### config.mk
export PLATFORM = ihp-sg13g2
export DESIGN_NAME = muldiv_unit
export DESIGN_NICKNAME = d
export VERILOG_FILES = /design/src/rtl/muldiv_unit.sv
export SDC_FILE = /design/constraint.sdc
export NUM_CORES = 1
export LEC_CHECK = 0
export ABC_AREA = 1
export ABC_CLOCK_PERIOD_IN_PS = 10700
export BUFFER_PORTS_ARGS = -buffer_cell sg13g2_buf_2
export CELL_PAD_IN_SITES_DETAIL_PLACEMENT = 0
export CELL_PAD_IN_SITES_GLOBAL_PLACEMENT = 2
export CORE_MARGIN = 22
export CORE_UTILIZATION = 35
export DETAILED_ROUTE_END_ITERATION = 6
export PLACE_DENSITY = 0.87
export SLEW_MARGIN = 20
export SYNTH_ARGS = -nofsm -noshare
export SYNTH_HDL_FRONTEND = slang
export SYNTH_SLANG_ARGS = --single-unit
### constraint.sdc
create_clock -name clk -period 10.7 [get_ports clk]
set_clock_uncertainty 0.15 [all_clocks]
set_input_delay 2.14 -clock clk [delete_from_list [all_inputs] [get_ports clk]]
set_output_delay 2.14 -clock clk [all_outputs]
set_load 0.03 [all_outputs]
### src/rtl/muldiv_unit.sv
// Iterative 32-bit MIPS multiply/divide unit with HI/LO registers.
// Radix-2 shift-add multiply and restoring divide on magnitudes; sign fix-up in a final cycle.
module muldiv_unit #(
  parameter int unsigned WIDTH = 32
) (
  input  logic             clk,
  input  logic             rst_n,
  input  logic             start,
  input  logic [2:0]       op,
  input  logic [WIDTH-1:0] in1,
  input  logic [WIDTH-1:0] in2,
  input  logic             flush,
  output logic             busy,
  output logic             done,
  output logic [WIDTH-1:0] hi,
  output logic [WIDTH-1:0] lo
);

  typedef enum logic [1:0] {StIdle, StRun, StFix} state_e;

  state_e             state_q;
  logic [4:0]         count_q;
  logic [2*WIDTH-1:0] work_q;
  logic [WIDTH-1:0]   opa_q, opb_q;
  logic               sign_a_q, sign_b_q, is_div_q;
  logic               busy_q, done_q;
  logic [WIDTH-1:0]   hi_q, lo_q;

  logic               signed_op, neg1, neg2;
  logic [WIDTH-1:0]   mag1, mag2;
  logic [WIDTH:0]     mul_sum;
  logic [WIDTH:0]     div_part;
  logic [WIDTH+1:0]   div_diff;
  logic [2*WIDTH-1:0] step_d;
  logic [2*WIDTH-1:0] prod_fix;
  logic [WIDTH-1:0]   quot_fix, rem_fix, in1_raw;

  always_comb begin
    signed_op = (op[2] == 1'b0) && (op[0] == 1'b0);
    neg1      = signed_op & in1[WIDTH-1];
    neg2      = signed_op & in2[WIDTH-1];
    mag1      = neg1 ? -in1 : in1;
    mag2      = neg2 ? -in2 : in2;

    mul_sum   = {1'b0, work_q[2*WIDTH-1:WIDTH]} + (work_q[0] ? {1'b0, opa_q} : {(WIDTH+1){1'b0}});
    // Partial remainder needs one extra bit: 2*rem+1 can exceed WIDTH bits for large divisors.
    div_part  = work_q[2*WIDTH-1:WIDTH-1];
    div_diff  = {1'b0, div_part} - {2'b00, opb_q};

    if (is_div_q) begin
      if (div_diff[WIDTH+1]) begin
        step_d = {div_part[WIDTH-1:0], work_q[WIDTH-2:0], 1'b0};
      end else begin
        step_d = {div_diff[WIDTH-1:0], work_q[WIDTH-2:0], 1'b1};
      end
    end else begin
      step_d = {mul_sum, work_q[WIDTH-1:1]};
    end

    prod_fix = (sign_a_q ^ sign_b_q) ? -work_q : work_q;
    quot_fix = (sign_a_q ^ sign_b_q) ? -work_q[WIDTH-1:0] : work_q[WIDTH-1:0];
    rem_fix  = sign_a_q ? -work_q[2*WIDTH-1:WIDTH] : work_q[2*WIDTH-1:WIDTH];
    // Original dividend rebuilt from magnitude and sign for the divide-by-zero result.
    in1_raw  = sign_a_q ? -opa_q : opa_q;
  end

  always_ff @(posedge clk or negedge rst_n) begin
    if (!rst_n) begin
      state_q  <= StIdle;
      count_q  <= 5'd0;
      work_q   <= {(2*WIDTH){1'b0}};
      opa_q    <= {WIDTH{1'b0}};
      opb_q    <= {WIDTH{1'b0}};
      sign_a_q <= 1'b0;
      sign_b_q <= 1'b0;
      is_div_q <= 1'b0;
      busy_q   <= 1'b0;
      done_q   <= 1'b0;
      hi_q     <= {WIDTH{1'b0}};
      lo_q     <= {WIDTH{1'b0}};
    end else begin
      done_q <= 1'b0;
      if (flush) begin
        state_q <= StIdle;
        busy_q  <= 1'b0;
      end else begin
        unique case (state_q)
          StIdle: begin
            if (start) begin
              case (op)
                3'b000, 3'b001, 3'b010, 3'b011: begin
                  opa_q    <= mag1;
                  opb_q    <= mag2;
                  sign_a_q <= neg1;
                  sign_b_q <= neg2;
                  is_div_q <= op[1];
                  work_q   <= op[1] ? {{WIDTH{1'b0}}, mag1} : {{WIDTH{1'b0}}, mag2};
                  count_q  <= 5'd0;
                  state_q  <= StRun;
                  busy_q   <= 1'b1;
                end
                3'b100:  hi_q <= in1;
                3'b101:  lo_q <= in1;
                default: ;
              endcase
            end
          end
          StRun: begin
            work_q  <= step_d;
            count_q <= count_q + 5'd1;
            if (count_q == 5'd31) begin
              state_q <= StFix;
            end
          end
          StFix: begin
            if (is_div_q) begin
              if (opb_q == {WIDTH{1'b0}}) begin
                lo_q <= {WIDTH{1'b1}};
                hi_q <= in1_raw;
              end else begin
                lo_q <= quot_fix;
                hi_q <= rem_fix;
              end
            end else begin
              hi_q <= prod_fix[2*WIDTH-1:WIDTH];
              lo_q <= prod_fix[WIDTH-1:0];
            end
            done_q  <= 1'b1;
            busy_q  <= 1'b0;
            state_q <= StIdle;
          end
          default: state_q <= StIdle;
        endcase
      end
    end
  end

  assign busy = busy_q;
  assign done = done_q;
  assign hi   = hi_q;
  assign lo   = lo_q;

endmodule

# Word level (Yosys, flattened, before mapping)
# Cells that the tools add are included.
# Widths: inputs -> output; s select.
# classes
n_addsub,9
n_eq_ne,15
n_mux,37
bitwise_logic,6
n_reduce_logical,14
# op_table
op,count
$mux 32,15
$mux 64,5
$neg 32->32,5
$pmux 32 s2,2
$pmux 64 s2,1
$neg 64->64,1
$sub 33x32->34,1
$add 32x32->33,1
$logic_not 32->1,1
$reduce_and 4->1,4
$mux 5,2
$pmux 5 s2,1
$mux 2,4
$eq 3x2->1 const B,2
$eq 3x3->1 const B,2
$ne 2x1->1 const B,3
$ne 3x3->1 const B,2
$reduce_and 3->1,2
$add 5x1->5 const B,1
$eq 5x5->1 const B,1
$mux 1,5
$pmux 2 s2,1
$reduce_bool 2->1,2
$reduce_or 4->1,1
other kinds (13),16
# word_totals
regBits,204
inputBits,71

# Logic depth before layout (Yosys ltp)
# Gate-level depths: netlist (run 1).
# logic_depth
word_depth,8
depth_mapped,45
ltp_nobuf,45

# Worst setup path before layout (run 1)
# No wires, ideal clock.
# synth_timing
path_kind,input-to-reg
start,input port in1[0]
end,register work_q[31]
t_arrival_ns,4.767
required_time_ns,10.422
slack_ns,5.655
path_stages,38
n_path_buf,1
cell_sequence,buf_8 -> inv_2 -> nand3_1 -> or2_2 -> nor2_2 -> inv_2 -> nor2_1 -> nand3b_1 -> nand2b_2 -> nor2_2 -> inv_4 -> nor3_1 -> nand2b_1 -> nor2_2 -> inv_2 -> nor2_2 -> inv_4 -> nor3_2 -> [... 2 more ...] -> inv_2 -> nor2_2 -> inv_4 -> nor3_2 -> nand2b_1 -> nor2_2 -> inv_2 -> nor2_2 -> inv_4 -> nor3_2 -> nand2b_1 -> nor2_2 -> nand2b_1 -> o21ai_1 -> nand2_1 -> a21oi_1 -> nand2_1 -> a22oi_1
# synth_via
elab_chain_cells,6
# synth_lines
item,line_no,rtl
"start, declared",10,"input logic [WIDTH-1:0] in1,"
$neg 32->32,42,mag1 = neg1 ? -in1 : in1;
$mux 32,42,
$mux 32,97,"work_q <= op[1] ? {{WIDTH{1'b0}}, mag1} : {{WIDTH{1'b0}}, mag2};"
$mux 64,90,case (op)
$mux 64,89,if (start) begin
$pmux 64 s2,87,unique case (state_q)
"end signal, assigned",71,work_q <= {(2*WIDTH){1'b0}};
"end signal, assigned",97,
"end signal, assigned",109,work_q <= step_d;
"end, declared",23,logic [2*WIDTH-1:0] work_q;
# No other way between the ends. The select of a mux whose other input is x is not followed.
# A chain may end at the register's enable or synchronous reset.

# Worst setup path after layout (run 1)
# layout_timing
start,input port in1[1]
end,register work_q[30]
# Same word-level chain as after synthesis.

==> results.py, run 1 <==
metrics = {
    "outcome": {
        "status": "completed",
    },
    "sta": {
        "grt_setup_unrepaired": "false",
        "maxSlewHeadroom": 0.712,
        "fanout_violations": 0,
        "max_freq_mhz": 187,
        "finalHoldViolations": 0,
        "worst_pin_slew_ns": 0.723,
        "finalSetupTns_ns": 0,
        "slew_violations": 0,
        "setup_viol": 0,
        "fin_crit_sh": 0.499,
        "period_needed_ns": 5.34,
    },
    "worst_setup_path": {
        "cpLargestDelayFamily": "simple AND/OR/NAND/NOR gates",
        "crit_path_top_delay_cell": "or2_2",
        "cpMostUsedCell": "nor2_2",
        "critPathCaptureType": "flip-flop",
        "r2r_cells": 41,
        "cp.depth": 38,
        "worstPathRequired_ns": 10.67,
        "path_class": "primary input to flip-flop",
        "startpoint_type": "primary input",
        "path_buf_inv": 10,
        "path_max_fanout": 3,
        "cp.arrival_ns": 5.31,
        "max_stage_delay_ns": 0.16,
    },
    "die": {
        "num_io_pins": 137,
        "die_w_um": 350,
        "die_h_um": 350,
        "tapCellCount": 0,
        "die_area_sq_um": 123000,
        "rows": 80,
        "start_util": 0.355,
        "design.core.area_sq_um": 92500,
    },
    "logic_synthesis": {
        "yosysTopAreaCellShare": 0.305,
        "synth_area_leaders": "dfrbpq_1 30%, a21oi_1 9.5%, o21ai_1 7.8%, nand2_1 6.6%, nor2_1 5.3%",
        "synthCells": 2600,
        "synth-simple-area-share": 0.254,
        "ys.flop_type": "dfrbpq_1",
        "yosys.area.top_type": "dfrbpq_1",
        "synth_seq_cells": 204,
        "syn_area_sq_um": 32800,
        "synth_cell_types": 36,
        "synth_common_cells": "343 x a21oi_1, 298 x nand2_1, 283 x o21ai_1, 239 x nor2_1, 233 x inv_1",
        "syn_area_per_cell_sq_um": 12.6,
        "ys_warn_count": 1,
        "synth_mux_area_frac": 0.00775,
        "ys_seq_area_frac": 0.305,
        "synth_xor_area_frac": 0.0664,
        "syn_nets": 2671,
        "synth_most_common_cell": "a21oi_1",
        "synth_comb_area_leader": "simple AND/OR/NAND/NOR gates",
        "synth-compound-area-share": 0.212,
    },
    "pwr": {
        "switchingPower_mw": 1.42,
        "seq_power_share": 0.404,
        "swShare": 0.377,
        "irDropWorstVdd_uv": 5190,
        "clkPwrFrac": 0.185,
        "p_total_mw": 3.78,
        "p_int_mw": 2.35,
        "power_leakage_nw": 3790,
        "combPwrFrac": 0.411,
        "power.density_nw_per_um2": 111,
    },
    "grt": {
        "grt_pass1_wl_mm": 128,
        "grt_start_max_net_pins": 9,
        "grt_pass1_vias": 17700,
        "antenna_found_initial": 0,
        "grt_use_total": 0.0900,
        "overflow": 0,
    },
    "clocking": {
        "cts_buffers": 31,
        "clkSinkCount": 204,
        "root_buffer": "buf_16",
        "postCtsSetupBuffers": 0,
        "cts_tree": "built",
        "htreeDepth": 2,
        "cts_repair_resize_count": 0,
        "clkTransAtPathRegs_ns": 0.03,
        "clockBufferDepth": 3,
        "clk_latency_ns": 0.26,
        "cts_hold_buffers": 0,
    },
    "placed_design": {
        "port-buffer-count": 136,
        "gp_congestion": 0.512,
        "dp_hpwl_mm": 72.1,
        "dpl.cell_count": 2748,
        "postPlaceCellArea_sq_um": 32500,
    },
    "layout": {
        "syn2layout_area_growth_pct": 3.58,
        "diodes": 0,
        "utilization": 0.367,
        "drive_above_1_share": 0.129,
        "fin_nets": 2852,
        "fillerInstances": 6155,
        "final-instance-count-excl-fill": 2782,
        "design_area_sq_um": 34000,
    },
    "route": {
        "drtIter0Drc": 999,
        "drc": 0,
        "drt_wl_total_mm": 86.2,
        "ant_nets": 0,
        "route.vias.total": 17900,
        "avgViaCountPerCell": 6.42,
        "wire_per_inst_um": 31.0,
        "first_pass_iters": 4,
    },
    "hold_path": {
        "hold_depth": 2,
        "hold_class": "flip-flop to flip-flop",
    },
    "flow_run": {
        "max-cap-violations": 0,
    },
}
[path summary, 6_finish.rpt]
| check | start | end | slack, ns |
|---|---|---|---|
| min in group asynchronous | rst_n | work_q[0] | 1.99 |
| max reg2reg | work_q[0] | hi[1] | 6.23 |
| min reg2reg | hi[14] | hi[14] | 0.14 |
| max in group asynchronous | rst_n | hi[6] | 6.89 |
| max | in1[1] | work_q[30] | 5.36 |
| min | hi[14] | hi[14] | 0.14 |
[layout make-up]
| type | instances | area [sq um] | share of cell area |
|---|---|---|---|
| multi-input combinational | 1884 | 17700 | 0.522 |
| clock inverter | 1 | 10.9 | 0.000320 |
| sequential | 204 | 9990 | 0.294 |
| inverter | 298 | 1870 | 0.0551 |
| clock buffer | 33 | 1500 | 0.0441 |
| timing repair buffer | 362 | 2870 | 0.0846 |
[power groups by stage]
stage,clock [mW],combinational (mW),sequential (mW)
after floorplan,0,1.23,1.50
after global placement,0,1.51,1.53
after detailed placement,0,1.53,1.53
after CTS,0.700,1.54,1.52
after global routing,0.730,1.73,1.55
final,0.700,1.55,1.52
[per-layer routing]
| layer | routed length [um] | vias to the layer above | track usage |
|---|---|---|---|
| Metal1 | - | 9070 | - |
| Metal2 | 41600 | 8326 | 0.206 |
| Metal3 | 41300 | 446 | 0.156 |
| Metal4 | 3250 | 10 | 0.00159 |
| Metal5 | 81 | - | 0 |
[cells in the final DEF (no fill, tap or decap)]
| cell type | count |
|---|---|
| inv_8 | 2 |
| dfrbpq_1 | 204 |
| or2_2 | 1 |
| buf_1 | 226 |
| mux2_1 | 14 |
| a22oi_1 | 99 |
| a21oi_2 | 6 |
| a21oi_1 | 343 |
| nor2_1 | 239 |
| o21ai_1 | 283 |
| nor4_1 | 10 |
| nand2b_2 | 12 |
| and2_1 | 2 |
| nand2b_1 | 52 |
| nand2_1 | 298 |
| nor2b_1 | 33 |
| xnor2_1 | 111 |
| buf_16 | 33 |
| nor2_2 | 54 |
| nor3_2 | 7 |
| inv_1 | 233 |
| or2_1 | 5 |
| buf_2 | 136 |
| inv_16 | 1 |
| a21o_1 | 9 |
| inv_2 | 39 |
| nand3b_1 | 21 |
| nand2_2 | 45 |
| nor3_1 | 44 |
| nand3_1 | 144 |
| and3_1 | 1 |
| inv_4 | 24 |
| xor2_1 | 39 |
| nand4_1 | 12 |
[metrics by stage]
stage,hold WS [ns],worst slack [ns]
after floorplan,0.122,5.66
after global placement,0.131,5.21
after detailed placement,0.130,5.14
after CTS,0.140,5.43
after global routing,0.157,5.03
final,0.136,5.36
[cells by family (layout without fill, tap and decap cells)]
kind of cell / after synthesis / in the layout
mux: 14 / 14
simple gates: 980 / 980
flops: 204 / 204
xor+xnor: 150 / 150
buf+inv: 512 / 694
compound gates: 740 / 740
[worst reg2reg max path: cells and delay by family, from the launching register on]
kind	cells	stage delay [ns]
DFF	1	0.28
buffers and inverters	12	0.87
and+or+nand+nor	24	2.43
AOI/OAI and AO/OA	5	0.57
[sequential cells by signal, indices dropped and copies added (netlist names)]
| register | cells |
|---|---|
| count_q | 5 |
| done | 1 |
| is_div_q | 1 |
| opa_q | 32 |
| state_q | 2 |
| work_q | 64 |
| opb_q | 32 |
| busy | 1 |
| hi | 32 |
| sign_a_q | 1 |
| sign_b_q | 1 |
| lo | 32 |
Power figures use the tool's default switching activity.
==> inputs of run 2 (changes only) <==
Settings changed: ABC_CLOCK_PERIOD_IN_PS 10700 to 5300.
Clock period 10.7 ns to 5.3 ns, I/O delays scaled along.
==> run 2 against run 1 <==
  * Critical path depth rose by 8
  * First-iteration DRC count down 1.4%
  * Clock power grew 100%
  * Sequential power is 100% higher
  * Cell count hardly changed
  * Global-route usage barely moved
  * Critical endpoint is now work_q[31]
  * Largest cell class unchanged
  * Highest routed layer unchanged
==> results.py, run 2 (synthesis gave the netlist of run 1 again) <==
metrics = {
    "clocking": {
        "clkTransAtPathRegs_ns": 0.03,
        "postCtsSetupBuffers": 0,
        "clk_latency_ns": 0.26,
        "clockBufferDepth": 3,
        "clkSinkCount": 204,
        "cts_hold_buffers": 0,
        "cts_buffers": 31,
        "htreeDepth": 2,
        "cts_tree": "built",
        "cts_repair_resize_count": 0,
        "root_buffer": "buf_16",
    },
    "sta": {
        "period_needed_ns": 4.21,
        "maxSlewHeadroom": 0.777,
        "setup_viol": 0,
        "max_freq_mhz": 237,
        "slew_violations": 0,
        "finalHoldViolations": 0,
        "worst_pin_slew_ns": 0.560,
        "fin_crit_sh": 0.795,
        "finalSetupTns_ns": 0,
        "fanout_violations": 0,
        "grt_setup_unrepaired": "false",
    },
    "pwr": {
        "power.density_nw_per_um2": 224,
        "irDropWorstVdd_uv": 4400,
        "p_total_mw": 7.60,
        "power_leakage_nw": 3780,
    },
    "route": {
        "drtIter0Drc": 985,
        "drc": 0,
        "ant_nets": 0,
        "first_pass_iters": 7,
        "wire_per_inst_um": 30.8,
        "avgViaCountPerCell": 6.35,
        "route.vias.total": 17700,
        "drt_wl_total_mm": 85.6,
    },
    "worst_setup_path": {
        "critPathCaptureType": "flip-flop",
        "worstPathRequired_ns": 5.27,
        "cpMostUsedCell": "nor2_2",
        "r2r_cells": 41,
        "cp.arrival_ns": 4.18,
        "path_max_fanout": 4,
        "startpoint_type": "primary input",
        "path_class": "primary input to flip-flop",
        "crit_path_top_delay_cell": "or2_1",
        "max_stage_delay_ns": 0.15,
    },
    "outcome": {
        "status": "completed",
    },
    "hold_path": {
        "hold_depth": 2,
        "hold_class": "flip-flop to flip-flop",
    },
    "layout": {
        "largest_reg_flops": 64,
        "fin_nets": 2851,
        "utilization": 0.367,
        "layout_commonest_cell": "a21oi_1",
        "layout_common_cells": "343 x a21oi_1, 298 x nand2_1, 283 x o21ai_1, 239 x nor2_1, 233 x inv_1",
        "regMostFlops": "work_q",
        "drive_above_1_share": 0.130,
        "diodes": 0,
        "syn2layout_area_growth_pct": 3.56,
    },
    "grt": {
        "antenna_found_initial": 0,
        "grt_use_total": 0.0897,
        "use_metal2": 0.206,
        "overflow": 0,
        "grtUsagemetal4": 0.00266,
        "grt_pass1_wl_mm": 127,
        "use_metal3": 0.155,
        "busiest_layer": "Metal2",
        "grt_pass1_vias": 17600,
        "grt_start_max_net_pins": 9,
    },
    "die": {
        "design.core.area_sq_um": 92500,
        "rows": 80,
        "die_w_um": 350,
        "die_area_sq_um": 123000,
        "num_io_pins": 137,
        "tapCellCount": 0,
        "die_h_um": 350,
        "start_util": 0.355,
    },
    "flow_run": {
        "max-cap-violations": 0,
    },
    "placed_design": {
        "port-buffer-count": 136,
        "gp_congestion": 0.516,
        "dp_hpwl_mm": 71.6,
    },
}
run 2: cell type report:
type	instances	area, sq um
Multi-Input combinational cell	1884	17700
Inverter	298	1870
Clock inverter	1	10.9
Clock buffer	33	1500
Sequential cell	204	9990
Timing Repair Buffer	361	2870
Fill cell	6161	58500
run 2: final timing paths:
kind | slack (ns) | startpoint | to
worst max-delay path | 1.09 | in2[0] | work_q[31]
worst min-delay path | 0.14 | hi[9] | hi[9]
worst max register to register | 1.21 | work_q[0] | hi[25]
worst min register to register | 0.14 | hi[9] | hi[9]
max in group asynchronous | 2.74 | rst_n | hi[1]
min in group asynchronous | 0.95 | rst_n | opa_q[7]
run 2: through the flow:
step / cell area (sq um) / hold slack [ns] / setup slack [ns] / std cells
2_1_floorplan: 32800 / 0.122 / 1.34 / 2600
3_3_place_gp: 32500 / 0.129 / 0.887 / 2747
3_5_place_dp: 32500 / 0.130 / 0.870 / 2747
4_1_cts: 34000 / 0.140 / 1.15 / 2781
5_1_grt: 34000 / 0.149 / 0.765 / 2781
6_report: 34000 / 0.135 / 1.09 / 2781
run 2: power breakdown:
group          switching [mW]  internal (mW)
logic                    1.99           1.13
registers               0.366           2.71
clock network           0.492          0.907
run 2: layer usage:
layer | share of wire | vias up | wire length [um]
Metal4 | 0.041 | 2 | 3540
Metal1 | - | 9041 | -
Metal3 | 0.48 | 426 | 41300
Metal2 | 0.48 | 8188 | 40800
Metal5 | 0.000082 | - | 7
run 2: critical path, delay by kind of cell:
kind / cells / cell delay (ns)
and+or+nand+nor: 30 / 2.25
buffers and inverters: 14 / 0.64
AOI/OAI and AO/OA: 2 / 0.20
==> inputs of run 3 (changes only) <==
Settings changed: ABC_CLOCK_PERIOD_IN_PS 5300 to 4300.
Clock period 5.3 ns to 4.3 ns, I/O delays scaled along.
==> run 3 against run 2 <==
  * Global-route usage barely moved
  * Final area rose by 0.50%
  * Sequential cell count did not move
  * Sequential power rose by 23%
  * Die area did not move
  * Power rose by 24%
  * Sequential share of layout area fell by 0.15 points
  * Utilization rose by 0.18 points
  * Critical endpoint is now work_q[30]
  * Highest routed layer unchanged
==> results.py, run 3 (synthesis gave the netlist of run 1 again) <==
metrics = {
    "clocking": {
        "clk_latency_ns": 0.26,
        "cts_buffers": 31,
        "clkSinkCount": 204,
        "cts_hold_buffers": 0,
        "root_buffer": "buf_16",
        "cts_tree": "built",
        "clkTransAtPathRegs_ns": 0.03,
        "clockBufferDepth": 3,
        "htreeDepth": 2,
    },
    "sta": {
        "fanout_violations": 0,
        "max_freq_mhz": 249,
        "period_needed_ns": 4.01,
        "finalHoldViolations": 0,
        "setup_viol": 0,
        "whs_ns": 0.135,
        "maxSlewHeadroom": 0.817,
        "worst_pin_slew_ns": 0.460,
        "slew_violations": 0,
        "grt_setup_unrepaired": "true",
        "fin_crit_sh": 0.933,
    },
    "grt": {
        "antenna_found_initial": 0,
        "grt_pass1_wl_mm": 128,
        "grt_use_total": 0.0901,
        "overflow": 0,
        "grt_pass1_vias": 17600,
        "grt_start_max_net_pins": 9,
    },
    "worst_setup_path": {
        "path_max_fanout": 3,
        "worstPathRequired_ns": 4.28,
        "path_class": "primary input to flip-flop",
        "cpMostUsedCell": "nor2_2",
        "critPathCaptureType": "flip-flop",
        "startpoint_type": "primary input",
        "crit_path_top_delay_cell": "or2_2",
        "max_stage_delay_ns": 0.17,
        "cp.arrival_ns": 3.99,
    },
    "pwr": {
        "combPwrFrac": 0.412,
        "swShare": 0.376,
        "power.density_nw_per_um2": 276,
        "seq_power_share": 0.403,
        "irDropWorstVdd_uv": 5160,
        "switchingPower_mw": 3.54,
        "p_total_mw": 9.40,
        "clkPwrFrac": 0.185,
        "p_int_mw": 5.86,
        "power_leakage_nw": 3780,
    },
    "route": {
        "wire_per_inst_um": 30.7,
        "first_pass_iters": 4,
        "drtIter0Drc": 1080,
        "avgViaCountPerCell": 6.38,
        "wl_metal3_mm": 41.1,
        "metal4_length_mm": 3.33,
        "drc": 0,
        "ant_nets": 0,
        "route.vias.total": 17900,
        "drt_wl_total_mm": 86.0,
        "drt-metal2-wl_mm": 41.6,
    },
    "placed_design": {
        "dpl.cell_count": 2760,
        "dp_hpwl_mm": 71.9,
        "port-buffer-count": 136,
        "gp_congestion": 0.520,
    },
    "die": {
        "tapCellCount": 0,
        "die_w_um": 350,
        "die_area_sq_um": 123000,
        "rows": 80,
        "design.core.area_sq_um": 92500,
        "start_util": 0.355,
        "die_h_um": 350,
        "num_io_pins": 137,
    },
    "layout": {
        "fin_nets": 2870,
        "final-instance-count-excl-fill": 2800,
        "regMostFlops": "work_q",
        "utilization": 0.369,
        "syn2layout_area_growth_pct": 4.08,
        "layout_commonest_cell": "a21oi_1",
        "largest_reg_flops": 64,
        "diodes": 0,
        "layout_common_cells": "343 x a21oi_1, 298 x nand2_1, 283 x o21ai_1, 241 x buf_1, 237 x nor2_1",
        "drive_above_1_share": 0.131,
    },
    "hold_path": {
        "hold_class": "flip-flop to flip-flop",
    },
    "flow_run": {
        "max-cap-violations": 0,
    },
    "outcome": {
        "status": "completed",
    },
}
[run 3: worst paths after layout]
| check | from | to | slack, ns | cells past startpoint |
|---|---|---|---|---|
| max in group asynchronous | rst_n | hi[26] | 2.25 | 5 |
| hold reg to reg | hi[12] | hi[12] | 0.13 | 2 |
| setup reg to reg | work_q[0] | hi[18] | 0.35 | 39 |
| hold / removal | hi[12] | hi[12] | 0.13 | 2 |
| setup / recovery | in1[1] | work_q[30] | 0.29 | 38 |
| min in group asynchronous | rst_n | work_q[4] | 0.69 | 1 |
[run 3: repair_timing]
action / in CTS / in global routing
setup buffers: 0 / 6
gates resized for setup: 0 / 3
endpoints found under the hold margin: 0 / 0
endpoints found under the setup margin: 0 / 10
[run 3: power by group through the flow]
stage	sequential, mW	clock [mW]	combinational (mW)
floorplan	3.73	0	3.05
global route	3.85	1.81	4.33
CTS	3.79	1.74	3.86
finish	3.79	1.74	3.87
detailed placement	3.80	0	3.83
global placement	3.79	0	3.80
[run 3: cell type report]
type                       count  area, sq um
sequential                   204         9990
inverter                     298         1870
timing repair buffer         380         3020
fill                        6136        58300
clock inverter                 1         10.9
multi-input combinational   1884        17700
clock buffer                  33         1500
[run 3: worst max-delay path: cells and delay by family]
kind / cells / cell delay [ns]
and+or+nand+nor: 24 / 2.30
buffers and inverters: 10 / 0.46
AOI/OAI and AO/OA: 3 / 0.23
xor gates and xnor gates: 1 / 0.14
[run 3: routing by layer]
layer	track usage	vias up	share of wire
Metal2	0.209	8296	0.48
Metal4	0.00235	6	0.039
Metal1	-	9090	-
Metal3	0.154	465	0.48
Metal5	0.0000835	-	0.00035
[run 3: per-stage QoR]
step / setup slack (ns) / setup TNS (ns) / cell area [sq um]
2_1_floorplan: 0.535 / 0 / 32800
5_1_grt: -0.0364 / -0.0627 / 34100
3_5_place_dp: 0.0366 / 0 / 32600
3_3_place_gp: 0.104 / 0 / 32600
4_1_cts: 0.294 / 0 / 34100
6_report: 0.289 / 0 / 34100
